==> src/rtl/lcd_frame_arbiter.sv <==
// Frame-level controller for the character-LCD write path: runs the init sequence,
// then streams 2x16 frames from the time or msg source into the byte writer.
module lcd_frame_arbiter #(
    parameter int         CLR_WAIT  = 1000,
    parameter logic [7:0] ADDR_ROW1 = 8'h80,
    parameter logic [7:0] ADDR_ROW2 = 8'hC0
) (
    input  logic         clk,
    input  logic         rst,
    input  logic         time_req,
    input  logic [127:0] time_row1,
    input  logic [127:0] time_row2,
    output logic         time_done,
    input  logic         msg_req,
    input  logic [127:0] msg_row1,
    input  logic [127:0] msg_row2,
    output logic         msg_done,
    output logic         wr_valid,
    output logic         wr_rs,
    output logic [7:0]   wr_data,
    input  logic         wr_ready,
    output logic         init_done,
    output logic         busy,
    output logic         owner
);

    localparam int WW = (CLR_WAIT > 1) ? $clog2(CLR_WAIT) : 1;

    typedef enum logic [2:0] {
        S_INIT, S_CLR_HOLD, S_IDLE, S_ADDR1, S_ROW1, S_ADDR2, S_ROW2
    } state_t;

    state_t         state_q, state_d;
    logic [3:0]     cnt_q, cnt_d;
    logic [WW-1:0]  wait_q, wait_d;
    logic [127:0]   row1_q, row1_d, row2_q, row2_d;
    logic           owner_q, owner_d;
    logic           init_done_q, init_done_d;
    logic           time_done_q, time_done_d;
    logic           msg_done_q, msg_done_d;
    logic           wr_valid_q, wr_valid_d;
    logic           wr_rs_q, wr_rs_d;
    logic [7:0]     wr_data_q, wr_data_d;
    logic           acc;
    logic           grant_msg;

    function automatic logic [7:0] row_byte(input logic [127:0] r, input logic [3:0] i);
        logic [6:0] sh;
        sh = {~i, 3'b000};
        return r[sh +: 8];
    endfunction

    function automatic logic [7:0] init_cmd(input logic [1:0] i);
        case (i)
            2'd0:    return 8'h01;
            2'd1:    return 8'h38;
            2'd2:    return 8'h0C;
            default: return 8'h06;
        endcase
    endfunction

    assign acc = wr_valid_q && wr_ready;

    always_comb begin
        state_d     = state_q;
        cnt_d       = cnt_q;
        wait_d      = wait_q;
        row1_d      = row1_q;
        row2_d      = row2_q;
        owner_d     = owner_q;
        init_done_d = init_done_q;
        time_done_d = 1'b0;
        msg_done_d  = 1'b0;
        grant_msg   = 1'b0;
        case (state_q)
            S_INIT: if (acc) begin
                if (cnt_q == 4'd0) begin
                    state_d = S_CLR_HOLD;
                    wait_d  = '0;
                    cnt_d   = 4'd1;
                end else if (cnt_q == 4'd3) begin
                    state_d     = S_IDLE;
                    init_done_d = 1'b1;
                    cnt_d       = 4'd0;
                end else begin
                    cnt_d = cnt_q + 4'd1;
                end
            end
            S_CLR_HOLD: begin
                if (wait_q == WW'(CLR_WAIT - 1)) state_d = S_INIT;
                else                              wait_d  = wait_q + 1'b1;
            end
            S_IDLE: if (init_done_q && (time_req || msg_req)) begin
                // Contention alternates: msg wins unless the previous frame was msg.
                grant_msg = msg_req && !(time_req && owner_q);
                owner_d   = grant_msg;
                row1_d    = grant_msg ? msg_row1 : time_row1;
                row2_d    = grant_msg ? msg_row2 : time_row2;
                cnt_d     = 4'd0;
                state_d   = S_ADDR1;
            end
            S_ADDR1: if (acc) state_d = S_ROW1;
            S_ROW1: if (acc) begin
                cnt_d = cnt_q + 4'd1;
                if (cnt_q == 4'd15) state_d = S_ADDR2;
            end
            S_ADDR2: if (acc) state_d = S_ROW2;
            S_ROW2: if (acc) begin
                cnt_d = cnt_q + 4'd1;
                if (cnt_q == 4'd15) begin
                    state_d     = S_IDLE;
                    time_done_d = !owner_q;
                    msg_done_d  = owner_q;
                end
            end
            default: state_d = S_INIT;
        endcase
    end

    // Writer outputs are registered from the next state so they are clean out of reset.
    always_comb begin
        wr_valid_d = 1'b0;
        wr_rs_d    = 1'b0;
        wr_data_d  = 8'h00;
        case (state_d)
            S_INIT:  begin wr_valid_d = 1'b1; wr_data_d = init_cmd(cnt_d[1:0]); end
            S_ADDR1: begin wr_valid_d = 1'b1; wr_data_d = ADDR_ROW1; end
            S_ROW1:  begin wr_valid_d = 1'b1; wr_rs_d = 1'b1; wr_data_d = row_byte(row1_d, cnt_d); end
            S_ADDR2: begin wr_valid_d = 1'b1; wr_data_d = ADDR_ROW2; end
            S_ROW2:  begin wr_valid_d = 1'b1; wr_rs_d = 1'b1; wr_data_d = row_byte(row2_d, cnt_d); end
            default: ;
        endcase
    end

    always_ff @(posedge clk or negedge rst) begin
        if (!rst) begin
            state_q     <= S_INIT;
            cnt_q       <= 4'd0;
            wait_q      <= '0;
            row1_q      <= '0;
            row2_q      <= '0;
            owner_q     <= 1'b0;
            init_done_q <= 1'b0;
            time_done_q <= 1'b0;
            msg_done_q  <= 1'b0;
            wr_valid_q  <= 1'b0;
            wr_rs_q     <= 1'b0;
            wr_data_q   <= 8'h00;
        end else begin
            state_q     <= state_d;
            cnt_q       <= cnt_d;
            wait_q      <= wait_d;
            row1_q      <= row1_d;
            row2_q      <= row2_d;
            owner_q     <= owner_d;
            init_done_q <= init_done_d;
            time_done_q <= time_done_d;
            msg_done_q  <= msg_done_d;
            wr_valid_q  <= wr_valid_d;
            wr_rs_q     <= wr_rs_d;
            wr_data_q   <= wr_data_d;
        end
    end

    assign wr_valid  = wr_valid_q;
    assign wr_rs     = wr_rs_q;
    assign wr_data   = wr_data_q;
    assign time_done = time_done_q;
    assign msg_done  = msg_done_q;
    assign init_done = init_done_q;
    assign owner     = owner_q;
    assign busy      = (state_q == S_ADDR1) || (state_q == S_ROW1) ||
                       (state_q == S_ADDR2) || (state_q == S_ROW2);

endmodule

==> config.mk <==
export PLATFORM = asap7
export DESIGN_NAME = lcd_frame_arbiter
export DESIGN_NICKNAME = d
export VERILOG_FILES = /design/src/rtl/lcd_frame_arbiter.sv
export SDC_FILE = /design/constraint.sdc
export NUM_CORES = 1
export LEC_CHECK = 0
export BUFFER_PORTS_ARGS = -buffer_cell BUFx2_ASAP7_75t_R
export CAP_MARGIN = 5
export CORE_UTILIZATION = 50
export CORNER = TC
export DETAILED_ROUTE_END_ITERATION = 12
export GPL_TIMING_DRIVEN = 0
export HOLD_SLACK_MARGIN = 2.0
export PLACE_DENSITY_LB_ADDON = 0.12
export SLEW_MARGIN = 20
export SYNTH_ARGS = -nofsm -noshare
export SYNTH_HDL_FRONTEND = slang
export SYNTH_SLANG_ARGS = --single-unit
==> constraint.sdc <==
# times in ps, capacitances in fF
create_clock -name clk -period 380 [get_ports clk]
set_input_delay 38 -clock clk [delete_from_list [all_inputs] [get_ports clk]]
set_output_delay 38 -clock clk [all_outputs]
set_load 0.5 [all_outputs]
==> Yosys cells after proc, flatten, opt, wreduce, memory -nomap -nowiden <==
Cells that the tools add are included.
{ "totals": {"latchBits": 0, "word_cells": 95, "ramBits": 0, "romBits": 0, "input_bits": 517, "output_inout_bits": 15, "memories": 0, "register_bits": 287} }
{ "classes": {"mul": 0, "n_lt_le_gt_ge": 0, "eq_ne": 18, "addsub": 2, "mux": 38, "reduce_logical": 21, "div": 0, "n_shift": 2, "n_bitwise": 2} }
{ "ops": {"columns": ["operator", "count"], "rows": [
  ["$mux 128", 6],
  ["$shiftx 128x8->8", 2],
  ["$pmux 8 s5", 1],
  ["$mux 3", 11],
  ["$mux 10", 3],
  ["$pmux 3 s7", 1],
  ["$mux 4", 5],
  ["$pmux 10 s2", 1],
  ["$eq 3x3->1 const B", 6],
  ["$pmux 6 s3", 1],
  ["$pmux 4 s3", 1],
  ["$add 10x1->10 const B", 1],
  ["$eq 10x10->1 const B", 1],
  ["$eq 3x2->1 const B", 3],
  ["$mux 1", 8],
  ["$reduce_and 4->1", 2],
  ["$logic_not 3->1", 2],
  ["$ne 2x2->1 const B", 3],
  ["$reduce_or 5->1", 1],
  ["$add 4x1->4 const B", 1],
  ["$eq 4x2->1 const B", 1],
  ["$eq 4x4->1 const B", 1],
  ["$logic_and 1x1->1", 4],
  ["$logic_not 4->1", 1],
  ["11 further kinds", 16]
]} }

==> Longest topological paths before layout <==
Gate-level depths: netlist of the first run.
{ "depth": {"word_depth": 8, "mapped_depth": 13, "mapped_depth_nobuf": 10} }

==> Worst setup path before layout of the first run <==
OpenSTA, ideal clock, no wires.
{ "synth_path": {"kind": "flip-flop to flip-flop", "startpoint": "register state_q[2]", "endpoint": "register wait_q[9]", "period_less_slack_ps": 408.3, "t_required_ps": 361.3, "arrival_ps": 389.6, "slack_ps": -28.3, "stages_incl_launch_ff": 11, "path_cell_list": "DFFASRHQNx1 -> BUFx4f -> AND5x1 -> INVx1 -> OR4x1 -> BUFx3 -> AO21x1 -> OR3x1 -> OR5x1 -> XOR2x2 -> AND2x2"} }
{ "synth_between": {"elab_chain_len": 3, "elab_cells_between_ends": 8, "cone_classes": "4 x eq/ne; 1 x mux; 3 x reduce/logical"} }
{ "synth_rtl": {"columns": ["item", "line_no", "rtl"], "rows": [
  ["from (decl)", "33", "state_t state_q, state_d;"],
  ["from (signal assigned)", "150", "state_q <= state_d;"],
  ["$eq 3x1->1 or $logic_not 3->1 (tied branches)", "75", "case (state_q)"],
  ["$ne 2x2->1 (no line) or $reduce_bool 2->1 (tied branches)", null, null],
  ["$reduce_and 4->1 (no line)", null, null],
  ["to (signal assigned)", "152", "wait_q <= wait_d;"],
  ["to (decl)", "35", "logic [WW-1:0] wait_q, wait_d;"]
]} }
Several ways; a longest one is shown, not always the timed one.
A chain may end at the register's enable or synchronous reset.

==> Final worst setup path of the first run <==
{ "layout_path": {"startpoint": "register state_q[0]", "endpoint": "register wr_data_q[4] (netlist: wr_data[4])"} }
{ "layout_between": {"elab_chain_len": 6, "elab_cells_between_ends": 36, "cone_classes": "12 x eq/ne; 2 x shift; 17 x mux; 1 x bitwise; 4 x reduce/logical"} }
{ "layout_rtl": {"columns": ["item", "line_no", "rtl"], "rows": [
  ["$eq 3x3->1 or $mux 3 (tied branches)", "75, 81", null],
  ["$reduce_or 2->1 (no line) or $mux 3 (tied branches)", null, null],
  ["$pmux 4 s3 or $mux 3 (tied branches)", "75, 76", null],
  ["$not 4->4 (tied with other cells)", "49", "sh = {~i, 3'b000};"],
  ["$shiftx 128x8->8 (tied with other cells)", "50", "return r[sh +: 8];"],
  ["$pmux 8 s5 *", "125", "case (state_d)"],
  ["named net wr_data_d[4]", "43", "logic [7:0] wr_data_q, wr_data_d;"],
  ["to (signal assigned)", "161", "wr_data_q <= wr_data_d;"],
  ["to (decl)", "43", null]
]} }
Mark *: on every way through the listed nets, which the timed path passes. The rest lies on a longest branch.

==> reports/metrics.cfg, run 1 <==
[run_status]
status=finished, violations left
violations=negative setup slack

[clock_network]
clk_pin_slew_ps=19
clock_latency_ps=92
htree_num_levels=1
cts_buffers=17
clockBufferDepth=3
cts.sinks=287
cts_tree=done
root_buffer=BUFx8

[final_layout]
syn_to_final_growth_pct=40.92
fill_cells=2779
diodes=0
final_area_sq_um=383.8
drive_gt1_share_pct=50.41
final_core_util_pct=71.02
nets=3950

[route]
routed_wirelength_microns=10640
drcViolationCount=0
wl_per_cell_microns=2.942
via_per_inst=7.621
drtIter0Drc=728
vias=27560
drt_first_pass_iters=6
ant_nets=0

[die]
die_x_microns=25.34
start_util_pct=50.40
io_pins=532
core_area_sq_um=540.4
placementRows=86
die-area_sq_um=642.0
dieHeight_microns=25.34

[grt]
grt_usage_pct=19.31
grt_pass1_vias=25240
grt_max_degree=78
gr-total-overflow=0
grt_pass1_wl_microns=15020

[logic_synthesis]
ys_async_sr_fraction_pct=100.0
synthCells=2049
synth_top_area_share_pct=39.95
synth_seq_area_share_pct=39.95
synthTopCellsByArea=DFFASRHQNx1 (40%), OA211x2 (12%), AOI21x1 (9.5%)
synth_warnings=1
synth-seq-cells=287
syn_avg_cell_area_sq_um=0.1329
syn_area_sq_um=272.4
yosys.cell_types.count=40
synth.most_common_cell=INVx1
synth-main-ff-cell=DFFASRHQNx1
synthTopCellsByCount=INVx1 (291), DFFASRHQNx1 (287), NAND2x1 (279)
yosys.area.top_type=DFFASRHQNx1

[place]
gp_routability_congestion=0.6873
dpl_cell_area_sq_um=331.0
hpwlAfterDp_microns=7966
dp_slack_ps=-79.80
place.port_buffers=531

[worst_setup_path]
startpoint_type=register
crit_required_ps=460
path_max_fanout=7
critPathKind=reg -> reg
crit_arrival_ps=513
worst_setup_path_end_kind=register

[power]
pwr-share-clk_pct=10.6
p_sw_w=0.002616
p_leak_nw=308.6
power.density_nw_per_um2=16600
swShare_pct=41.05
vdd_drop_max_v=0.006620
p_int_w=0.003756
combinationalPowerShare_pct=61.5
pwr-share-seq_pct=27.9

[timing]
setup_ws_ps=-53.51
finalCritPeriodShare_pct=114.1
maxSlewViolCount=0
worst_pin_slew_ps=161.2
setup_viol=13
fmax_mhz=2307
fin_tns_setup_ps=-496.1
relSlewSlack_pct=49.63
grt_setup_unrepaired=true
skew_ps=11.16
min_period_ps=433.5
hold_viol_final=0

[min_path]
hold_path.class=in -> reg

[run]
maxCapViolCount=0

## final timing paths
check / slack (ps) / startpoint / to / cells past startpoint
max: -54 / state_q[0]$_DFF_PN0_ / wr_data[4]$_DFF_PN0_ / 11
min: 4 / msg_row1[39] / row1_q[39]$_DFF_PN0_ / 5
max reg2reg: -54 / state_q[0]$_DFF_PN0_ / wr_data[4]$_DFF_PN0_ / 11
min reg2reg: 56 / row2_q[54]$_DFF_PN0_ / row2_q[54]$_DFF_PN0_ / 1
max in group asynchronous: 171 / rst / row1_q[11]$_DFF_PN0_ / 7
min in group asynchronous: 16 / rst / wait_q[5]$_DFFE_PN0P_ / 5
## stage by stage
stage                     cells  power, W  hold slack, ps
after floorplan            2335  0.004289           16.84
after global placement     3038  0.005011           54.60
after detailed placement   3042  0.005035           54.98
after CTS                  3586  0.006169           2.153
after global routing       3616  0.006477           2.156
final                      3616  0.006372           3.573
## repair_timing
item / in CTS / in global routing
gates resized for setup: 108 / 52
hold endpoints to repair: 328 / 12
hold buffers: 477 / 7
gates cloned: 3 / 1
pin swaps: 25 / 21
setup endpoints to repair: 94 / 59
setup buffers: 34 / 24
## layout make-up
cell class | instances | area (sq um) | area share (%)
plain buffers | 176 | 18.41 | 4.798
clock buffers | 23 | 6.124 | 1.596
clock inverters | 7 | 0.6269 | 0.1634
inverters | 299 | 13.40 | 3.491
multi-input cells | 1286 | 137.1 | 35.72
flip-flops and latches | 287 | 108.8 | 28.35
well taps | 172 | 5.016 | 1.307
tie cells | 287 | 12.55 | 3.271
repair buffers | 1079 | 81.78 | 21.31
## cells in the final DEF (no fill, tap or decap), types with 3 or more instances in the layout
cell type	count
AND2x2	70
BUFx8	8
OR2x2	10
AO21x1	109
AND3x1	45
OR4x1	47
AO32x1	3
OAI21x1	7
DFFASRHQNx1	287
AO211x2	5
AOI21x1	222
OA31x2	8
AND4x1	13
AOI221x1	21
OA211x2	273
NOR2x1	26
BUFx4f	21
BUFx16f	14
OA21x2	47
BUFx12f	14
BUFx3	90
AOI211x1	3
AND2x4	6
INVx3	6
AO221x1	23
BUFx24	4
NAND2x1	279
AO31x2	3
OR5x1	7
BUFx2	1094
INVx1	287
TIEHIx1	287
AND3x2	4
INVx2	8
BUFx6f	31
OR3x1	36
## logic make-up (layout without fill, tap and decap cells)
family	after synthesis	in the layout	share of synthesized area, %
other cells	1	287	0.01606
compound gates	734	734	31.72
xor+xnor	4	4	0.2355
simple gates	548	548	18.06
buf+inv	475	1584	10.02
flops	287	287	39.95
## routing by layer
layer	vias to the layer above	wire length, microns	global-route usage [%]
M5	8	637	6.887
M6	2	4	0
M1	9529	-	-
M4	461	1905	8.671
M7	-	1	0
M3	3118	5027	38.71
M2	14440	3064	40.67
## flip-flops by register name, summed over array words and instances, names as in the netlist
name	count
cnt_q	4
init_done	1
msg_done	1
owner	1
row1_q	128
row2_q	128
state_q	3
time_done	1
wait_q	10
wr_data	8
wr_rs	1
wr_valid	1
## worst max-delay path: stages, from the launching register on
cell,delay (ps)
DFFASRHQNx1,62
BUFx6f,26
BUFx6f,19
AND5x2,31
BUFx6f,24
AO21x1,26
OA211x2,51
BUFx6f,32
AOI221x1,30
AOI221x1,35
OA211x2,41
OR4x1,37
## power groups by stage
stage	combinational, W	sequential (W)	clock, W
finish	0.00392	0.00178	0.000673
CTS	0.00373	0.00177	0.000667
floorplan	0.00254	0.00175	0
global placement	0.00321	0.00180	0
global route	0.00399	0.00179	0.000691
detailed placement	0.00324	0.00180	0
(Power assumes the default switching activity.)
==> run 2, diff against run 1 <==
RECOVER_POWER = 100   (was default)
==> reports/metrics.cfg, run 2 (synthesis results as in run 1) <==
[timing]
finalCritPeriodShare_pct=114.7  ; +0.58 points
setup_viol=85  ; +72
relSlewSlack_pct=-22.43  ; -72 points
min_period_ps=435.7  ; +2.212 ps
maxSlewViolCount=112  ; +112
grt_setup_unrepaired=true
hold_slack_ps=3.902  ; +0.3290 ps
hold_viol_final=0  ; unchanged
skew_ps=10.54  ; -0.6193 ps
fmax_mhz=2295  ; -0.51%
worst_pin_slew_ps=391.8  ; +230.6 ps
setup_ws_ps=-55.73  ; -2.212 ps

[route]
wl_per_cell_microns=2.947  ; +0.16%
vias=27610  ; +0.18%
drt_first_pass_iters=4  ; -2
routed_wirelength_microns=10660  ; +0.16%
via_per_inst=7.634  ; +0.18%
drcViolationCount=0  ; unchanged
ant_nets=0  ; unchanged
drtIter0Drc=642  ; -12%

[run_status]
status=finished, violations left
violations=max-slew violations, negative setup slack

[clock_network]
clockBufferDepth=3  ; unchanged
cts_tree=done
cts.sinks=287  ; unchanged
htree_num_levels=1  ; unchanged
clock_latency_ps=91  ; about the same
cts_buffers=17  ; unchanged
clk_pin_slew_ps=18  ; about the same
root_buffer=BUFx8

[place]
dp_slack_ps=-79.80  ; unchanged
hpwlAfterDp_microns=7966  ; unchanged
dp_cells=3042  ; unchanged
gp_routability_congestion=0.6873  ; unchanged
dpl_cell_area_sq_um=331.0  ; unchanged
place.port_buffers=531  ; unchanged

[die]
dieHeight_microns=25.34  ; unchanged
io_pins=532  ; unchanged
placementRows=86  ; unchanged
die-area_sq_um=642.0  ; unchanged
die_x_microns=25.34  ; unchanged
core_area_sq_um=540.4  ; unchanged
start_util_pct=50.40  ; unchanged

[grt]
grt_max_degree=78  ; unchanged
grt_pass1_vias=25240  ; unchanged
gr-total-overflow=0  ; unchanged
grt_usage_pct=19.31  ; unchanged
grt_pass1_wl_microns=15020  ; unchanged

[power]
power.density_nw_per_um2=16660  ; +0.32%
p_leak_nw=306.5  ; -0.69%
vdd_drop_max_v=0.006593  ; -0.41%
power_w=0.006373  ; about the same

[final_layout]
stdcell_count=3616  ; unchanged
final_common_cell=BUFx2
fill_cells=2784  ; +0.18%
reg_top3=row1_q (128), row2_q (128), wait_q (10)
final_cell_mix=BUFx2 (1,098), INVx1 (287), DFFASRHQNx1 (287), TIEHIx1 (287), NAND2x1 (279)
final_area_sq_um=382.6  ; -0.30%
diodes=0  ; unchanged
drive_gt1_share_pct=50.41  ; unchanged
nets=3950  ; unchanged
multi_input_area_sq_um=137.1  ; unchanged
regArea_sq_um=108.8  ; unchanged
syn_to_final_growth_pct=40.49

[worst_setup_path]
path_cells=BUFx6f > BUFx6f > AND5x2 > BUFx6f > AO21x1 > OA211x2 > BUFx6f > AOI221x1 > AOI221x1 > OA211x2 > OR4x1
crit_path_top_delay_cell=DFFASRHQNx1
startpoint_type=register
cpPeakStageDelay_ps=61  ; about the same
crit_buf_inv=4  ; unchanged
crit_required_ps=460  ; about the same
crit_family=compound AO/OA/AOI/OAI gates
path_max_fanout=7  ; unchanged
worst_setup_path_end_kind=register
crit_arrival_ps=516  ; +2 ps
critPathKind=reg -> reg
cpMostUsedCell=BUFx6f

[run]
maxCapViolCount=0  ; unchanged

[min_path]
hold_path.class=in -> reg

==> run 2: layout make-up <==
cell class	instances	area share [%]
Multi-Input combinational cell	1286	35.83
Tap cell	172	1.311
Clock buffer	23	1.600
Buffer	176	4.813
Clock inverter	7	0.1639
Inverter	299	3.502
Timing Repair Buffer	1079	21.07
Sequential cell	287	28.43
Tie cell	287	3.281
==> run 2: metal layers <==
| layer | up-vias | routed length [microns] | GRT usage [%] |
|---|---|---|---|
| M4 | 473 | 1908 | 8.671 |
| M6 | 0 | 0 | 0 |
| M1 | 9529 | - | - |
| M3 | 3097 | 5026 | 38.71 |
| M7 | - | 0 | 0 |
| M2 | 14500 | 3075 | 40.67 |
| M5 | 6 | 646 | 6.887 |
==> run 2: timing repair <==
| item | in CTS | in global routing |
|---|---|---|
| endpoints found under the hold margin | 328 | 12 |
| gates cloned | 3 | 1 |
| pin swaps | 25 | 21 |
| gates resized for setup | 108 | 52 |
| setup buffers | 34 | 24 |
| hold buffers | 477 | 7 |
| setup endpoints to repair | 94 | 59 |
==> run 2: worst register-to-register path: cells and delay by family (launching register included) <==
kind            cells  stage delay, ps
compound gates      5             189
simple gates        2              69
buf+inv             4             108
flops               1              61
==> run 2: where the power goes <==
part           switching [W]  internal (W)  total (W)
sequential          0.000256       0.00152    0.00178
combinational        0.00204       0.00188    0.00392
clock               0.000327      0.000346   0.000673
==> run 2: worst paths after layout <==
check / start / endpoint / slack (ps) / cells after the start
worst max-delay path: state_q[0]$_DFF_PN0_ / wr_data[4]$_DFF_PN0_ / -56 / 11
worst min-delay path: msg_row1[96] / row1_q[96]$_DFF_PN0_ / 4 / 5
worst max register to register: state_q[0]$_DFF_PN0_ / wr_data[4]$_DFF_PN0_ / -56 / 11
worst min register to register: row2_q[22]$_DFF_PN0_ / row2_q[22]$_DFF_PN0_ / 57 / 1
max in group asynchronous: rst / row1_q[66]$_DFF_PN0_ / -36 / 7
min in group asynchronous: rst / wait_q[5]$_DFFE_PN0P_ / 77 / 5
==> run 2: stage by stage <==
step | setup TNS (ps) | util [%]
finish | -2566 | 70.80
global route | -3362 | 70.80
CTS | -349.4 | 70.19
detailed placement | -4348 | 61.25
global placement | -52665 | 60.91
floorplan | -20.68 | -
==> run 3, diff against run 2 <==
PLACE_DENSITY = 0.8   (was default)
PLACE_DENSITY_LB_ADDON = default   (was 0.12)
==> reports/metrics.cfg, run 3 (synthesis results as in run 1) <==
[worst_setup_path]
crit_required_ps=445  ; -15 ps
worst_setup_path_end_kind=register
path_cells=OR2x2 > OR3x1 > OR3x1 > OA21x2 > OA22x2 > INVx4 > BUFx12f > AOI221x1 > AOI221x1 > AO31x2 > AO221x1
crit_arrival_ps=488  ; -28 ps
cpPeakStageDelay_ps=77  ; +16 ps
critPathKind=reg -> reg
crit_path_top_delay_cell=DFFASRHQNx1
path_max_fanout=10  ; +3
crit_family=compound AO/OA/AOI/OAI gates
crit_buf_inv=2  ; -2
startpoint_type=register

[place]
place.port_buffers=531  ; unchanged
gp_routability_congestion=0.6628  ; -3.6%
dp_slack_ps=-80.61  ; -0.8084 ps
hpwlAfterDp_microns=7982  ; +0.19%
dp_cells=3041  ; -0.033%

[timing]
relSlewSlack_pct=-27.93  ; -5.5 points
setup_viol=13  ; -85%
hold_slack_ps=-3.467  ; -7.369 ps
skew_ps=8.036  ; -2.500 ps
grt_setup_unrepaired=true
min_period_ps=422.6  ; -13.17 ps
maxSlewViolCount=148  ; +32%
hold_viol_final=1  ; +1
finalCritPeriodShare_pct=111.2  ; -3.5 points
fmax_mhz=2367  ; +3.1%
setup_ws_ps=-42.56  ; +13.17 ps
worst_pin_slew_ps=409.4  ; +17.60 ps
fin_tns_setup_ps=-397.2  ; +2168 ps

[final_layout]
reg_top3=row1_q (128), row2_q (128), wait_q (10)
drive_gt1_share_pct=50.22  ; -0.19 points
diodes=0  ; unchanged
nets=3941  ; -0.23%
fill_cells=2504  ; -10%
regArea_sq_um=108.8  ; unchanged
stdcell_count=3605  ; -0.30%
multi_input_area_sq_um=137.1  ; about the same
syn_to_final_growth_pct=40.05
final_common_cell=BUFx2
final_cell_mix=BUFx2 (1,082), INVx1 (288), DFFASRHQNx1 (287), TIEHIx1 (287), NAND2x1 (279)

[power]
power_w=0.006355  ; -0.28%
p_leak_nw=307.4  ; +0.30%
vdd_drop_max_v=0.006835  ; +3.7%
power.density_nw_per_um2=16660  ; about the same

[min_path]
hold_path.class=in -> reg

[grt]
grt_usage_pct=19.10  ; -0.20 points
grt_max_degree=86  ; +10%
grt_pass1_vias=25510  ; +1.1%
grt_pass1_wl_microns=15050  ; +0.21%
gr-total-overflow=0  ; unchanged

[die]
core_area_sq_um=540.4  ; unchanged
die-area_sq_um=642.0  ; unchanged
placementRows=86  ; unchanged
start_util_pct=50.40  ; unchanged
dieHeight_microns=25.34  ; unchanged
die_x_microns=25.34  ; unchanged
io_pins=532  ; unchanged

[clock_network]
clockBufferDepth=3  ; unchanged
cts_buffers=17  ; unchanged
clk_pin_slew_ps=22  ; +4 ps
root_buffer=BUFx8
htree_num_levels=1  ; unchanged
cts_tree=done
clock_latency_ps=89  ; -2 ps
cts.sinks=287  ; unchanged

[route]
m2_length_microns=2852  ; -7.3%
m4_wirelength_microns=2136  ; +12%
ant_nets=0  ; unchanged
routed_wirelength_microns=10620  ; -0.32%
drcViolationCount=0  ; unchanged
via_per_inst=7.683  ; +0.64%
drt_first_pass_iters=4  ; unchanged
vias=27700  ; +0.34%
wl_per_cell_microns=2.947  ; about the same
dr_wl_m3_microns=4911  ; -2.3%
drtIter0Drc=791  ; +23%

[run]
maxCapViolCount=0  ; unchanged

[run_status]
status=finished, violations left
violations=negative hold slack, max-slew violations, negative setup slack

==> run 3: area by class of cell <==
class / instances / area share, %
multi-input combinational: 1286 / 35.95
sequential: 287 / 28.52
timing repair buffer: 1070 / 20.83
buffer: 176 / 4.866
inverter: 299 / 3.501
tie: 287 / 3.291
clock buffer: 21 / 1.472
tap: 172 / 1.315
clock inverter: 7 / 0.2523
==> run 3: worst paths after layout <==
check / startpoint / endpoint / depth (start not counted) / slack (ps)
setup / recovery: cnt_q[1]$_DFF_PN0_ / wr_data[2]$_DFF_PN0_ / 11 / -43
setup reg to reg: cnt_q[1]$_DFF_PN0_ / wr_data[2]$_DFF_PN0_ / 11 / -43
min in group asynchronous: rst / row2_q[104]$_DFF_PN0_ / 4 / 46
hold / removal: time_row2[84] / row2_q[84]$_DFF_PN0_ / 4 / -3
hold reg to reg: row1_q[88]$_DFF_PN0_ / row1_q[88]$_DFF_PN0_ / 1 / 57
max in group asynchronous: rst / row1_q[19]$_DFF_PN0_ / 5 / 33
==> run 3: per-stage QoR <==
stage | util [%] | instance area, sq um
floorplan | - | 285.4
global placement | 60.91 | 329.2
detailed placement | 61.17 | 330.6
CTS | 69.92 | 377.8
global route | 70.58 | 381.4
finish | 70.58 | 381.4
==> run 3: per-layer routing <==
metal | vias to the layer above | part of all wire, % | track usage (%)
M3 | 3444 | 46 | 37.67
M7 | - | 0 | 0
M4 | 531 | 20 | 9.020
M5 | 10 | 6.7 | 7.664
M2 | 14210 | 27 | 39.86
M6 | 0 | 0.075 | 0
M1 | 9509 | - | -
==> run 3: power breakdown <==
group | internal, W | switching [W]
Sequential | 0.00152 | 0.000254
Clock | 0.000322 | 0.000332
Combinational | 0.00190 | 0.00202
==> run 3: worst reg2reg max path, stage delays in order, from the launching register on <==
cell and delay [ps]:
DFFASRHQNx1 77, OR2x2 36, OR3x1 35, OR3x1 33, OA21x2 19, OA22x2 39, INVx4 18, BUFx12f 23
AOI221x1 22, AOI221x1 32, AO31x2 34, AO221x1 31
==> run 3: timing repair <==
item / CTS / global route
pin swaps: 26 / 22
endpoints found under the setup margin: 93 / 74
hold buffers: 465 / 2
setup buffers: 33 / 32
gates cloned: 1 / 3
hold endpoints to repair: 317 / 2
